<file path="config.mk">
export PLATFORM = asap7
export DESIGN_NAME = mem_dump_reader
export DESIGN_NICKNAME = d
export VERILOG_FILES = /design/src/rtl/mem_dump_reader.sv
export SDC_FILE = /design/constraint.sdc
export NUM_CORES = 1
export LEC_CHECK = 0
export ABC_AREA = 1
export ABC_CLOCK_PERIOD_IN_PS = 250
export BUFFER_PORTS_ARGS = -buffer_cell BUFx2_ASAP7_75t_R
export CORE_UTILIZATION = 54
export CORNER = BC
export CTS_CLUSTER_DIAMETER = 50
export DETAILED_ROUTE_END_ITERATION = 10
export GPL_TIMING_DRIVEN = 0
export PLACE_DENSITY = 0.82
export SETUP_SLACK_MARGIN = 20.0
export SYNTH_ARGS = -nofsm -noshare
export SYNTH_HDL_FRONTEND = slang
export SYNTH_SLANG_ARGS = --single-unit
</file>
<file path="constraint.sdc">
# times in ps, capacitances in fF
create_clock -name clk -period 250 [get_ports clk]
set_input_delay 12.5 -clock clk [delete_from_list [all_inputs] [get_ports clk]]
set_output_delay 12.5 -clock clk [all_outputs]
set_load 1 [all_outputs]
</file>
<file path="src/rtl/mem_dump_reader.sv">
// Read-back engine for the MIPS32 DataMem: once the CPU has halted, walks a word range
// through the synchronous read port and streams {addr, data} over valid/ready.
module mem_dump_reader #(
  parameter int ADDR_W = 10,
  parameter int DATA_W = 32,
  parameter int CNT_W  = 11
) (
  input  logic              clk,
  input  logic              reset,
  input  logic              start,
  input  logic [ADDR_W-1:0] base_addr,
  input  logic [CNT_W-1:0]  count,
  input  logic              halted,
  output logic              mem_rd_en,
  output logic [ADDR_W-1:0] mem_addr,
  input  logic [DATA_W-1:0] mem_rdata,
  output logic              dout_valid,
  input  logic              dout_ready,
  output logic [DATA_W-1:0] dout_data,
  output logic [ADDR_W-1:0] dout_addr,
  output logic              dout_last,
  output logic              busy,
  output logic              done
);

  typedef enum logic [2:0] {
    IDLE,
    ZERO,
    WAIT_HALT,
    CAPTURE,
    SEND
  } state_t;

  state_t            state_q, state_d;
  logic [ADDR_W-1:0] addr_q, addr_d;
  logic [ADDR_W-1:0] rd_addr;
  logic [CNT_W-1:0]  rem_q, rem_d;
  logic [DATA_W-1:0] data_q, data_d;
  logic [ADDR_W-1:0] oaddr_q, oaddr_d;
  logic              valid_q, valid_d;
  logic              last_q, last_d;
  logic              busy_q, busy_d;
  logic              done_q, done_d;
  logic              rd_en;

  always_comb begin
    state_d = state_q;
    addr_d  = addr_q;
    rem_d   = rem_q;
    data_d  = data_q;
    oaddr_d = oaddr_q;
    valid_d = valid_q;
    last_d  = last_q;
    busy_d  = busy_q;
    done_d  = 1'b0;
    rd_en   = 1'b0;
    rd_addr = addr_q;
    case (state_q)
      IDLE: begin
        if (start && !busy_q) begin
          addr_d = base_addr;
          rem_d  = count;
          busy_d = 1'b1;
          // Empty dump: a one-cycle busy/done pair via ZERO, no reads.
          if (count == '0) begin
            done_d  = 1'b1;
            state_d = ZERO;
          end else begin
            state_d = WAIT_HALT;
          end
        end
      end
      ZERO: begin
        busy_d  = 1'b0;
        state_d = IDLE;
      end
      WAIT_HALT: begin
        if (halted) begin
          rd_en   = 1'b1;
          state_d = CAPTURE;
        end
      end
      CAPTURE: begin
        data_d  = mem_rdata;
        oaddr_d = addr_q;
        valid_d = 1'b1;
        last_d  = (rem_q == CNT_W'(1));
        state_d = SEND;
      end
      SEND: begin
        if (dout_ready) begin
          valid_d = 1'b0;
          last_d  = 1'b0;
          rem_d   = rem_q - CNT_W'(1);
          addr_d  = addr_q + ADDR_W'(1);
          if (rem_q == CNT_W'(1)) begin
            done_d  = 1'b1;
            busy_d  = 1'b0;
            state_d = IDLE;
          end else begin
            // Next read overlaps the handshake so a word leaves every 2 cycles.
            rd_en   = 1'b1;
            rd_addr = addr_q + ADDR_W'(1);
            state_d = CAPTURE;
          end
        end
      end
      default: state_d = IDLE;
    endcase
  end

  always_ff @(posedge clk) begin
    if (reset) begin
      state_q <= IDLE;
      addr_q  <= '0;
      rem_q   <= '0;
      data_q  <= '0;
      oaddr_q <= '0;
      valid_q <= 1'b0;
      last_q  <= 1'b0;
      busy_q  <= 1'b0;
      done_q  <= 1'b0;
    end else begin
      state_q <= state_d;
      addr_q  <= addr_d;
      rem_q   <= rem_d;
      data_q  <= data_d;
      oaddr_q <= oaddr_d;
      valid_q <= valid_d;
      last_q  <= last_d;
      busy_q  <= busy_d;
      done_q  <= done_d;
    end
  end

  // Strobes are masked by reset so nothing reaches memory or the consumer during reset.
  assign mem_rd_en  = rd_en & ~reset;
  assign mem_addr   = rd_addr;
  assign dout_valid = valid_q;
  assign dout_data  = data_q;
  assign dout_addr  = oaddr_q;
  assign dout_last  = last_q & ~reset;
  assign busy       = busy_q;
  assign done       = done_q & ~reset;

endmodule

</file>
==> impl_metrics.csv, run 1 <==
group,metric,value,unit
clock_network,numCtsBuffers,9,
timing,finalCriticalPeriod,237,ps
routing,viasPerCell,6.45,
clock_network,path_clk_slew,27,ps
worst_setup_path,slowest_stage,"DFFHQNx1",
clock_network,clk_path_buf_depth,2,
placed_design,dp_hpwl,950,um
floorplan,die_area,150,um2
timing,setup_viol,0,
synth,synth_nets,523,
global_routing,overflow,0,
status,outcome,"complete, no violations",
clock_network,h-tree-depth,3,
routing,routedWlPerCell,1.82,um
power_and_ir_drop,peakVddDrop,0.00847,V
clock_network,cts_tree,"done",
synth,avgSynthCellArea,0.122,um2
worst_setup_path,required,238,ps
routing,firstDrtPassIters,3,
floorplan,die_h,12.2,um
worst_setup_path,crit_buf_inv,2,
placed_design,port_buffers,113,
floorplan,core_area,102,um2
layout,insertedDiodeCount,0,
global_routing,grt_max_degree,13,
hold_path,hp-class,"input pin to flop",
floorplan,start_util,55.6,%
routing,drtIter0Drc,43,
synth,synthCells,465,
routing,wl_m4,139,um
hold_path,hold_depth,4,
synth,synthDistinctLibCells,33,
global_routing,grt_pass1_wl,2260,um
routing,top_layer_used,"M5",
routing,ant_nets,0,
clock_network,clkLatencyLatePin,47,ps
routing,drc_errors,0,
placed_design,dpl.cell_count,652,
hold_path,hp-start,"mem_rdata[2]",
job,cap_violations,0,
timing,rsz0062_at_grt,"yes",
synth,synthArstFlopShare,0,%
timing,fmax,4220,MHz
synth,syn_area,56.7,um2
synth,yosys_register_bits,70,
floorplan,num_rows,37,
timing,drv_slew,0,
synth,yosys_warnings,1,
synth,yosysSeqAreaShare,36.0,%
timing,post-route-period-util,94.7,%
worst_setup_path,critPathTopFamily,"simple AND/OR/NAND/NOR gates",
layout,nets,777,
worst_setup_path,r2r-start,"state_q[2]",
clock_network,cts_sinks,70,
worst_setup_path,timing.rr.end,"rem_q[8]",
clock_network,ctsRootBufferMaster,"BUFx2",
floorplan,io_pins,115,
timing,worst_clock_skew,4.02,ps
worst_setup_path,crit_fanout,4,
placed_design,gp_congestion,0.559,
worst_setup_path,path_cells,"AND2x2 -> AND3x1 -> NAND3x1 -> NAND2x2 -> BUFx6f -> AND2x2 -> AO21x1 -> BUFx3",
global_routing,grt_usage,11.5,%
worst_setup_path,critPathKind,"flop to output pin",
worst_setup_path,rr_worst_depth,9,
hold_path,hold_end,"dout_data[2]",
routing,wl,1450,um
worst_setup_path,crit_path_start_kind,"flop",
power_and_ir_drop,power_density,19900,nW/um2
global_routing,grt_pass1_vias,4886,
timing,hold_violations,0,
power_and_ir_drop,p_leak,0.0541,uW
worst_setup_path,setup.worst_path.end_class,"output pin",
routing,dr_wl_m3,757,um
layout,final_cells,798,
routing,via_count,5151,
worst_setup_path,crit_top_cell,"AND2x2",
timing,relSlewSlack,84.4,%
timing,tightest_slew,50.0,ps
timing,fin_tns_setup,0,ps
layout,layout-drive-gt1-share,58.0,%
floorplan,die_w,12.2,um
worst_setup_path,max_stage_delay,49,ps
routing,m2Wirelength,506,um
layout,area_delta_synth_final,39.9,%
worst_setup_path,critical_path_arrival,224,ps
worst_setup_path,r2r_setup_slack,35,ps
synth,synth_ff_type,"DFFHQNx1",
-- metal layers --
metal / up-vias / GRT usage [%]
M7: - / 0
M6: 0 / 0
M5: 0 / 3.18
M4: 67 / 2.81
M3: 332 / 25.4
M2: 2734 / 24.0
M1: 2018 / -
-- state kept, by name, summed over array words and instances, names as in the netlist --
register and count:
addr_q 10, done_q 1, last_q 1, busy 1, state_q 3, dout_valid 1, dout_data 32, rem_q 11
dout_addr 10
-- through the flow --
stage / hold slack (ps) / utilization (%) / area (um2) / power, uW / worst slack [ps]
global placement: 29.6 / 65.8 / 67.1 / 1180 / 30.2
detailed placement: 29.6 / 65.8 / 67.1 / 1190 / 28.0
global route: -0.950 / 77.8 / 79.3 / 1630 / 4.15
finish: 2.09 / 77.8 / 79.3 / 1580 / 13.2
floorplan: 17.9 / - / 56.7 / 1080 / 50.7
CTS: 0.126 / 75.6 / 77.1 / 1550 / 11.0
-- cells in the mapped netlist (2+ instances only) --
cell | instances | share of area (%)
OA21x2 | 95 | 17
INVx1 | 80 | 6.2
NOR2x2 | 2 | 0.51
BUFx3 | 2 | 0.31
BUFx2 | 20 | 2.6
OR2x2 | 3 | 0.46
AOI21x1 | 23 | 4.7
NAND3x1 | 12 | 3.4
AND2x2 | 10 | 1.5
BUFx6f | 2 | 0.51
XOR2x2 | 8 | 2.3
OAI22x1 | 2 | 0.51
NAND2x1 | 22 | 3.4
OAI21x1 | 14 | 2.9
AO21x1 | 31 | 4.8
AOI211x1 | 4 | 1.2
AND3x1 | 16 | 2.5
NOR2x1 | 30 | 4.6
NOR3x1 | 3 | 0.85
XNOR2x2 | 2 | 0.57
AO22x1 | 3 | 0.69
DFFHQNx1 | 70 | 36
-- worst min-delay path: cells and delay by family --
kind | cells | cell delay, ps
buffers and inverters | 3 | 34
AO/OA/AOI/OAI | 1 | 16
-- worst max-delay path by stage --
stage,startpoint,to,slack [ps],cells past startpoint
global route,rem_q[2],mem_addr[6],4,8
floorplan,state_q[0],rem_q[8],51,8
global placement,rem_q[0],mem_addr[0],30,7
finish,rem_q[2],mem_addr[7],13,8
CTS,rem_q[2],mem_addr[6],11,8
detailed placement,rem_q[0],mem_addr[0],28,7
-- placed cells by master (no fill, tap or decap), drive strengths merged, types with 2 or more instances in the layout --
master	netlist	final
XOR2	8	8
XNOR2	2	2
AOI21	23	23
OAI21	14	14
BUF	26	282
INV	83	86
OAI22	2	2
OA21	95	95
AO21	31	31
NAND3	12	12
NOR3	3	3
AOI211	4	4
NOR2	32	32
DFFHQN	70	70
AND3	17	17
AND2	11	11
AO22	3	3
NAND2	22	22
OR2	3	3
-- cell families (layout without fill, tap and decap cells) --
| kind of cell | after synthesis | count (layout) | share of synthesized area (%) |
|---|---|---|---|
| buffers and inverters | 109 | 368 | 10.6 |
| XOR/XNOR | 10 | 10 | 2.83 |
| flip-flops | 70 | 70 | 36.0 |
| AND/OR/NAND/NOR | 104 | 104 | 18.6 |
| AO/OA/AOI/OAI | 172 | 172 | 31.9 |
-- layout make-up --
type / instances / area [um2]
multi-input combinational: 286 / 30.6
fill: 468 / 22.7
inverter: 83 / 3.75
tap: 74 / 2.16
clock inverter: 3 / 0.248
buffer: 26 / 2.38
timing repair buffer: 243 / 18.2
clock buffer: 13 / 1.56
sequential: 70 / 20.5
-- what timing repair did --
action | CTS | global route
pin swaps | 4 | 5
endpoints found under the hold margin | 56 | 21
setup endpoints to repair | 11 | 11
resized for setup | 22 | 5
setup buffers | 11 | 5
hold buffers | 92 | 21
gates cloned | 1 | 0
-- power by group --
part           total [uW]  switching, uW  leakage [uW]  internal, uW
Combinational         693            357        0.0410           336
Sequential            569           47.1        0.0117           522
Clock                 319            164       0.00143           155
Total                1580            568        0.0541          1010
No activity file was read; power rests on OpenSTA's default activity.
==> run 2, diff against run 1 <==
==> constraint.sdc (replaced) <==
# times in ps, capacitances in fF
create_clock -name clk -period 250 [get_ports clk]
set_input_delay 0 -clock clk [delete_from_list [all_inputs] [get_ports clk]]
set_output_delay 0 -clock clk [all_outputs]
set_load 1 [all_outputs]
==> run 2 against run 1 <==
Clock skew grew 0.67 ps; clock power is essentially flat; die area is the same; clock-buffer cell count is the same; non-clock buffer count grew 57; setup slack gained 11 ps; critical path depth shrank 1; cell area grew 4.9%; first-iteration DRC count shrank 16%; global-route usage grew 1.1 points; fmax grew 5.0%; register-to-register slack lost 2 ps.
==> impl_metrics.csv, run 2 (synthesis results as in run 1) <==
group,metric,value,unit
layout,final_cell_mix,"309 x BUFx2, 95 x OA21x2, 79 x INVx1",
worst_setup_path,crit_path_start_kind,"flop",
placed_design,dp_hpwl,950,um
worst_setup_path,rr_worst_depth,9,
timing,post-route-period-util,90.2,%
routing,firstDrtPassIters,3,
worst_setup_path,worstSetupStartpoint,"state_q[1]",
global_routing,grt_use_m4,3.48,%
floorplan,num_rows,37,
power_and_ir_drop,peakVddDrop,0.00917,V
worst_setup_path,setup.worst_path.end_class,"output pin",
clock_network,clk_path_buf_depth,2,
global_routing,grt_pass1_vias,5177,
floorplan,die_h,12.2,um
power_and_ir_drop,p_leak,0.0569,uW
placed_design,gp_congestion,0.559,
timing,fin_tns_setup,0,ps
worst_setup_path,r2r_setup_slack,33,ps
timing,fmax,4440,MHz
clock_network,clkLatencyLatePin,48,ps
routing,drtIter0Drc,36,
worst_setup_path,crit_fanout,9,
routing,wl,1670,um
worst_setup_path,r2r-start,"state_q[2]",
layout,largest_register_ffs,32,
global_routing,overflow,0,
layout,final_common_cell,"BUFx2",
routing,routedWlPerCell,1.96,um
timing,timing.hold.ws,2.56,ps
global_routing,grt_pass1_wl,2450,um
timing,finalCriticalPeriod,225,ps
layout,stdcell_area,83.2,um2
layout,layout-drive-gt1-share,61.1,%
worst_setup_path,required,250,ps
global_routing,grt_use_m3,28.1,%
timing,worst_clock_skew,4.69,ps
status,outcome,"complete, no violations",
layout,area_delta_synth_final,46.8,%
timing,tightest_slew,51.2,ps
timing,hold_violations,0,
hold_path,hp-class,"input pin to flop",
global_routing,top_usage_layer,"M3",
clock_network,cts_sinks,70,
power_and_ir_drop,power_density,19300,nW/um2
timing,drv_slew,0,
worst_setup_path,critical_path_arrival,225,ps
floorplan,start_util,55.6,%
floorplan,core_area,102,um2
routing,viasPerCell,6.49,
placed_design,port_buffers,113,
worst_setup_path,timing.rr.end,"rem_q[8]",
routing,via_count,5545,
clock_network,ctsRootBufferMaster,"BUFx2",
clock_network,h-tree-depth,3,
layout,insertedDiodeCount,0,
global_routing,grtUsagem2,25.4,%
global_routing,grt_usage,12.6,%
clock_network,path_clk_slew,28,ps
timing,setup_viol,0,
floorplan,die_w,12.2,um
routing,drc_errors,0,
job,cap_violations,0,
placed_design,dpl_cell_area,67.1,um2
timing,relSlewSlack,84.0,%
global_routing,grt_max_degree,13,
clock_network,cts_tree,"done",
clock_network,numCtsBuffers,9,
worst_setup_path,critPathKind,"flop to output pin",
routing,ant_nets,0,
layout,nets,834,
worst_setup_path,crit_end,"mem_addr[7]",
floorplan,io_pins,115,
timing,rsz0062_at_grt,"yes",
floorplan,die_area,150,um2
[run 2: changes by cell type in the layout (fill, tap and decap cells not counted), sizes merged]
cell	change
BUF	+57
[run 2: how the worst min path moves through the flow]
stage | start | slack (ps) | depth (start not counted) | endpoint
after global placement | mem_rdata[23] | 17 | 2 | dout_data[23]
after global routing | mem_rdata[15] | -0.5 | 5 | dout_data[15]
after CTS | count[8] | -14 | 5 | rem_q[8]
after detailed placement | mem_rdata[12] | 17 | 2 | dout_data[12]
final | count[5] | 3 | 5 | rem_q[5]
after floorplan | base_addr[8] | 5 | 2 | addr_q[8]
[run 2: cell type report]
| class | instances | area (um2) |
|---|---|---|
| Buffer | 26 | 2.38 |
| Multi-Input combinational cell | 286 | 30.4 |
| Timing Repair Buffer | 300 | 22.2 |
| Clock buffer | 13 | 1.56 |
| Fill cell | 394 | 18.7 |
| Inverter | 83 | 3.73 |
| Tap cell | 74 | 2.16 |
| Clock inverter | 3 | 0.248 |
| Sequential cell | 70 | 20.5 |
[run 2: layer usage]
layer / up-vias / wire length, um / part of all wire [%]
M7: - / 0 / 0
M6: 0 / 0 / 0
M5: 0 / 80 / 4.8
M4: 90 / 161 / 9.6
M3: 432 / 868 / 52
M2: 2891 / 562 / 34
M1: 2132 / - / -
[run 2: what timing repair did]
| action | CTS | global route |
|---|---|---|
| setup buffers | 10 | 6 |
| hold buffers | 136 | 35 |
| gates cloned | 0 | 0 |
| hold endpoints to repair | 60 | 31 |
| setup endpoints to repair | 11 | 11 |
| pin swaps | 4 | 6 |
| gates resized for setup | 10 | 7 |
[run 2: stage by stage]
step / utilization (%) / total power (uW) / worst slack, ps / cells
3_5_place_dp: 65.8 / 1190 / 32.3 / 652
4_1_cts: 78.4 / 1560 / 19.7 / 814
6_report: 81.6 / 1600 / 24.5 / 855
3_3_place_gp: 65.8 / 1180 / 33.7 / 652
2_1_floorplan: - / 1080 / 50.7 / 465
5_1_grt: 81.6 / 1640 / 16.6 / 855
[run 2: power by group]
| part | switching [uW] | total (uW) | internal (uW) |
|---|---|---|---|
| sequential | 48.9 | 570 | 522 |
| clock | 165 | 320 | 155 |
| combinational | 367 | 712 | 345 |
| total | 581 | 1600 | 1020 |
[run 2: critical path, cell delays in order (launching register included)]
cell,delay [ps]
DFFHQNx2,51
AND2x4,21
AND3x2,32
NAND2x2,12
BUFx6f,16
AND2x2,15
AO21x1,16
BUFx3,13
